$ cat src/rtl/fib_engine.sv
`default_nettype none
// ============================================================================
//  Module      : fib_engine
//  Description : Emits the first n terms of a Fibonacci (0,1) or Lucas (2,1)
//                sequence, one term per cycle. The sequence stops early,
//                with a sticky overflow flag, rather than emit a term that
//                does not fit in WIDTH bits.
//  Revision    : 1.0 - initial release
// ============================================================================
module fib_engine #(
    parameter int WIDTH = 8,
    parameter int CNT_W = 5
) (
    input  logic             clk,
    input  logic             rst_n,
    input  logic             start,
    input  logic [CNT_W-1:0] n,
    input  logic             mode,
    output logic             busy,
    output logic             term_valid,
    output logic [WIDTH-1:0] term,
    output logic [CNT_W-1:0] term_idx,
    output logic             done,
    output logic             overflow
);

    typedef enum logic [1:0] {
        ST_IDLE = 2'd0,
        ST_LOAD = 2'd1,
        ST_RUN  = 2'd2,
        ST_DONE = 2'd3
    } state_t;

    localparam logic [WIDTH-1:0] c_seed0_fib   = '0;
    localparam logic [WIDTH-1:0] c_seed0_lucas = WIDTH'(2);
    localparam logic [WIDTH-1:0] c_seed1       = WIDTH'(1);
    localparam logic [CNT_W-1:0] c_one         = CNT_W'(1);

    state_t           state_q, state_d;
    logic [WIDTH-1:0] a_q, a_d;
    logic [WIDTH-1:0] b_q, b_d;
    logic [CNT_W-1:0] idx_q, idx_d;
    logic [CNT_W-1:0] n_q, n_d;
    logic             mode_q, mode_d;
    logic             a_bad_q, a_bad_d;
    logic             b_bad_q, b_bad_d;
    logic             term_valid_q, term_valid_d;
    logic [WIDTH-1:0] term_q, term_d;
    logic [CNT_W-1:0] term_idx_q, term_idx_d;
    logic             done_q, done_d;
    logic             overflow_q, overflow_d;

    // One extra bit keeps the carry-out that marks B as no longer exact.
    logic [WIDTH:0]   sum_w;
    assign sum_w = {1'b0, a_q} + {1'b0, b_q};

    // State register.
    always_ff @(posedge clk) begin
        if (!rst_n) begin
            state_q <= ST_IDLE;
        end else begin
            state_q <= state_d;
        end
    end

    // Next-state and datapath/output next values.
    always_comb begin
        state_d      = state_q;
        a_d          = a_q;
        b_d          = b_q;
        idx_d        = idx_q;
        n_d          = n_q;
        mode_d       = mode_q;
        a_bad_d      = a_bad_q;
        b_bad_d      = b_bad_q;
        term_valid_d = 1'b0;
        term_d       = term_q;
        term_idx_d   = term_idx_q;
        done_d       = 1'b0;
        overflow_d   = overflow_q;

        case (state_q)
            ST_IDLE: begin
                if (start) begin
                    n_d        = n;
                    mode_d     = mode;
                    overflow_d = 1'b0;
                    state_d    = ST_LOAD;
                end
            end
            ST_LOAD: begin
                a_d     = mode_q ? c_seed0_lucas : c_seed0_fib;
                b_d     = c_seed1;
                idx_d   = '0;
                a_bad_d = 1'b0;
                b_bad_d = 1'b0;
                state_d = (n_q == '0) ? ST_DONE : ST_RUN;
            end
            ST_RUN: begin
                if (a_bad_q) begin
                    // A is the wrapped sum: truncate instead of emitting it.
                    overflow_d = 1'b1;
                    state_d    = ST_DONE;
                end else begin
                    term_valid_d = 1'b1;
                    term_d       = a_q;
                    term_idx_d   = idx_q;
                    a_d          = b_q;
                    b_d          = sum_w[WIDTH-1:0];
                    idx_d        = idx_q + c_one;
                    a_bad_d      = b_bad_q;
                    b_bad_d      = b_bad_q | sum_w[WIDTH];
                    if (idx_q == (n_q - c_one)) begin
                        state_d = ST_DONE;
                    end
                end
            end
            ST_DONE: begin
                done_d  = 1'b1;
                state_d = ST_IDLE;
            end
            default: begin
                state_d = ST_IDLE;
            end
        endcase
    end

    // Datapath and registered outputs.
    always_ff @(posedge clk) begin
        if (!rst_n) begin
            a_q          <= '0;
            b_q          <= '0;
            idx_q        <= '0;
            n_q          <= '0;
            mode_q       <= 1'b0;
            a_bad_q      <= 1'b0;
            b_bad_q      <= 1'b0;
            term_valid_q <= 1'b0;
            term_q       <= '0;
            term_idx_q   <= '0;
            done_q       <= 1'b0;
            overflow_q   <= 1'b0;
        end else begin
            a_q          <= a_d;
            b_q          <= b_d;
            idx_q        <= idx_d;
            n_q          <= n_d;
            mode_q       <= mode_d;
            a_bad_q      <= a_bad_d;
            b_bad_q      <= b_bad_d;
            term_valid_q <= term_valid_d;
            term_q       <= term_d;
            term_idx_q   <= term_idx_d;
            done_q       <= done_d;
            overflow_q   <= overflow_d;
        end
    end

    assign busy       = (state_q != ST_IDLE);
    assign term_valid = term_valid_q;
    assign term       = term_q;
    assign term_idx   = term_idx_q;
    assign done       = done_q;
    assign overflow   = overflow_q;

endmodule
`default_nettype wire

$ cat config.mk
export PLATFORM = asap7
export DESIGN_NAME = fib_engine
export DESIGN_NICKNAME = d
export VERILOG_FILES = /design/src/rtl/fib_engine.sv
export SDC_FILE = /design/constraint.sdc
export NUM_CORES = 1
export LEC_CHECK = 0
export BUFFER_PORTS_ARGS = -buffer_cell BUFx2_ASAP7_75t_R
export CAP_MARGIN = 20
export CORE_UTILIZATION = 35
export CORNER = TC
export DETAILED_ROUTE_END_ITERATION = 8
export MAX_ROUTING_LAYER = M5
export PLACE_DENSITY_LB_ADDON = 0.12
export SYNTH_ARGS = -nofsm -noshare
export SYNTH_HDL_FRONTEND = slang
export SYNTH_SLANG_ARGS = --single-unit
$ cat constraint.sdc
# times in ps, capacitances in fF
create_clock -name clk -period 366 [get_ports clk]
set_clock_uncertainty 5 [all_clocks]
set_input_delay 18.3 -clock clk [delete_from_list [all_inputs] [get_ports clk]]
set_output_delay 18.3 -clock clk [all_outputs]
set_load 2 [all_outputs]
==> summary.md <==
| Metric | Value |
|---|---|
| Synth top area share | `39.76%` |
| Clk root buf | `BUFx2` |
| Critical Path Source | `a_q[0]` |
| Hold_buf cts | `12` |
| Area contributors post-synth | `DFFHQNx1 40%, OA211x2 8.1%, NAND2x1 5.3%` |
| WHS Path Cells | `4` |
| Worst setup EP type | `flop` |
| Core area | `96.05 um^2` |
| Post-DR vias/cell | `6.191` |
| Syn-to-layout area delta | `13.88%` |
| Synth Register Bits | `47` |
| DRC viols | `0` |
| Crit start category | `flop` |
| Post-CTS Setup Bufs | `0` |
| Worst Setup Path Type | `flop to flop` |
| Setup TNS | `0 ps` |
| Die Width | `11.92 um` |
| Nets | `299` |
| Clk buf depth | `2` |
| Antenna Violating Nets Remaining | `0` |
| FF-to-FF End | `b_q[7]` |
| Synth Instances | `254` |
| R2R cell count | `9` |
| Initial drt markers | `67` |
| TritonRoute pass-1 iters | `4` |
| CP Data Required Time | `407 ps` |
| RR Startpoint | `a_q[0]` |
| DR vias | `2235` |
| Cell area after synthesis | `34.47 um^2` |
| Final instance area | `39.25 um^2` |
| Die Y | `11.92 um` |
| Switch share | `30.46%` |
| Main combinational cell family by area after synthesis | `compound AO/OA/AOI/OAI gates` |
| Psw | `106.0 uW` |
| Number of global-route vias before repair | `2141` |
| Max IR drop VDD | `2.250 mV` |
| CTS Buf Count | `5` |
| Overall routing resource usage | `7.515%` |
| Leak pwr | `0.03441 uW` |
| RePlAce Congestion | `0.5413` |
| Placed Instance Area | `37.59 um^2` |
| Compound-Gate Fraction of Synth Area | `26.86%` |
| Number of top-level pins | `26` |
| DIE AREA | `142.2 um^2` |
| Setup violators final | `0` |
| Actual slew at the worst max-slew pin | `77.95 ps` |
| Clk pwr share | `23.1%` |
| Reg power frac | `51.0%` |
| Remaining Overflow, GRT | `0` |
| Synth cell types | `33` |
| RSZ-0062 raised after global routing | `false` |
| Setup WS post-layout | `22.41 ps` |
| Post-synthesis xor/xnor area fraction | `4.653%` |
| Tmin final | `343.6 ps` |
| Port Buf Inserts | `25` |
| Worst skew pair latency | `58 ps` |
| Max Cap Violations | `0` |
| Setup slack after placement | `26.66 ps` |
| Status | `complete, no violations` |
| Ys Warns | `1` |
| Worst slew margin | `75.64%` |
| Rows | `36` |
| FMAX | `2910 MHz` |
| Crit-path max FO | `2` |
| Adder-Cell Fraction of Synth Area | `3.088%` |
| Sequential fraction of the synthesis area | `39.76%` |
| CTS H-Tree Depth | `2` |
| Post-synth net total | `265` |
| WL/cell | `1.720 um` |
| Largest net degree at the start of global routing | `30` |
| Fin crit share | `93.88%` |
| Starting Density | `35.88%` |
| Logic gate share of total power | `25.9%` |
| Int Pwr | `242.0 uW` |
| TritonCTS clock tree | `done` |
| Dpl hpwl | `418.3 um` |
| Final Max Tran Viols | `0` |
| Worst hold endpoint | `n_q[3]` |
| Power Dens Cells | `8868 nW/um^2` |
| Reg clk slew, reported paths | `43 ps` |
| Worst reg2reg setup slack | `22 ps` |
| Hold crit path type | `input port to flop` |
| Hold Violations, Final | `0` |
| First-pass GRT wire length | `1.028 mm` |
| Hold wc startpoint | `n[3]` |
| Syn avg cell area | `0.1357 um^2` |
| CTS sink cnt | `47` |
| Share of layout cells above drive strength 1 | `42.21%` |
| Crit path arrival time | `384 ps` |
| Simple-gate area share of the yosys netlist | `16.62%` |
| Final WL | `621 um` |
| Antenna Cells | `0` |
| PostCTS Resize Cnt | `0` |
| Most area-hungry cell type in the Yosys netlist | `DFFHQNx1` |
[stage by stage]
| step | std cells | util, % | hold WS [ps] | total power [uW] |
|---|---|---|---|---|
| 6_report | 361 | 40.86 | 13.80 | 348.1 |
| 3_3_place_gp | 340 | 39.13 | 48.95 | 273.0 |
| 4_1_cts | 360 | 40.79 | 0.3164 | 351.5 |
| 2_1_floorplan | 254 | - | 32.70 | 256.7 |
| 5_1_grt | 361 | 40.86 | 7.565 | 361.7 |
| 3_5_place_dp | 340 | 39.13 | 49.35 | 273.1 |
[placed cells by master, fill, tap and decap left out, drive strengths merged, types with 2 or more instances in the layout]
| master | synthesis | layout |
|---|---|---|
| DFFHQN | 47 | 47 |
| FA | 2 | 2 |
| OAI21 | 7 | 7 |
| NAND2 | 22 | 22 |
| AND2 | 7 | 7 |
| BUF | 21 | 56 |
| MAJ | 5 | 5 |
| AND4 | 2 | 2 |
| AO22 | 2 | 2 |
| OA21 | 6 | 6 |
| AO32 | 5 | 5 |
| OA211 | 24 | 24 |
| INV | 32 | 32 |
| NOR2 | 6 | 6 |
| AO21 | 8 | 8 |
| AOI211 | 5 | 5 |
| OAI22 | 8 | 8 |
| OR2 | 6 | 6 |
| AOI21 | 6 | 6 |
| AND3 | 5 | 5 |
| OR3 | 11 | 11 |
| XNOR2 | 7 | 7 |
| XOR2 | 3 | 3 |
| OA22 | 2 | 2 |
[synth_stat cells]
cell type	n
AO22x1	2
NAND2x1	21
OAI22x1	8
OA211x2	24
AO21x1	8
XNOR2x2	7
MAJx2	5
AO32x1	5
NOR2x2	1
OA21x2	6
OR2x2	6
AND3x1	5
DFFHQNx1	47
AND2x2	7
FAx1	2
NAND2x2	1
OR3x1	11
NOR2x1	5
INVx2	2
BUFx6f	2
OA22x2	2
OA221x2	1
BUFx2	19
OR4x1	1
AOI21x1	6
NOR3x1	1
XOR2x2	3
INVx1	30
AOI211x1	5
AND4x1	2
OA31x2	1
OAI21x1	7
NAND3x1	1
[power by group through the flow]
stage,logic [uW],registers [uW],clock network (uW)
global route,95.7,179,87.5
CTS,90.7,178,83.0
global placement,88.0,185,0
finish,90.0,178,80.4
floorplan,73.0,184,0
detailed placement,88.1,185,0
[logic make-up (layout without fill, tap and decap cells)]
kind of cell	count (synthesis)	in the layout
xor+xnor	10	10
flops	47	47
buf+inv	53	88
compound gates	75	75
fa+ha+maj	7	7
simple gates	62	62
[layer usage]
metal / global-route usage [%] / vias up / wire (um)
M2: 13.94 / 1203 / 286
M5: 2.516 / 0 / 29
M4: 1.446 / 23 / 29
M7: - / - / 0
M1: - / 930 / -
M3: 10.45 / 79 / 276
M6: - / 0 / 0
[sequential cells by signal (all words and copies together), names as in the netlist]
register / cells
mode_q: 1
b_bad_q: 1
term_idx: 5
done: 1
state_q: 2
term_valid: 1
idx_q: 5
overflow: 1
b_q: 8
n_q: 5
a_bad_q: 1
term: 8
a_q: 8
[area by class of cell]
class,instances,area (um^2)
clock buffers,8,0.7144
flip-flops and latches,47,13.71
inverters,32,1.429
multi-input cells,154,17.66
well taps,72,2.100
repair buffers,48,3.645
fillers,493,56.80
[worst max path at each step]
| stage | end | cells past startpoint |
|---|---|---|
| final | b_q[7] | 9 |
| after global routing | b_q[7] | 9 |
| after CTS | b_q[7] | 9 |
| after detailed placement | b_q[7] | 9 |
| after global placement | b_q[7] | 9 |
| after floorplan | b_q[7] | 9 |
[worst max-delay path: stages (launching register included)]
cell	delay [ps]
DFFHQNx1	61
OR2x2	29
FAx1	34
FAx1	40
MAJx2	40
OA221x2	34
AOI211x1	17
XNOR2x2	41
OAI21x1	12
AO21x1	20
Power figures use the tool's default switching activity.
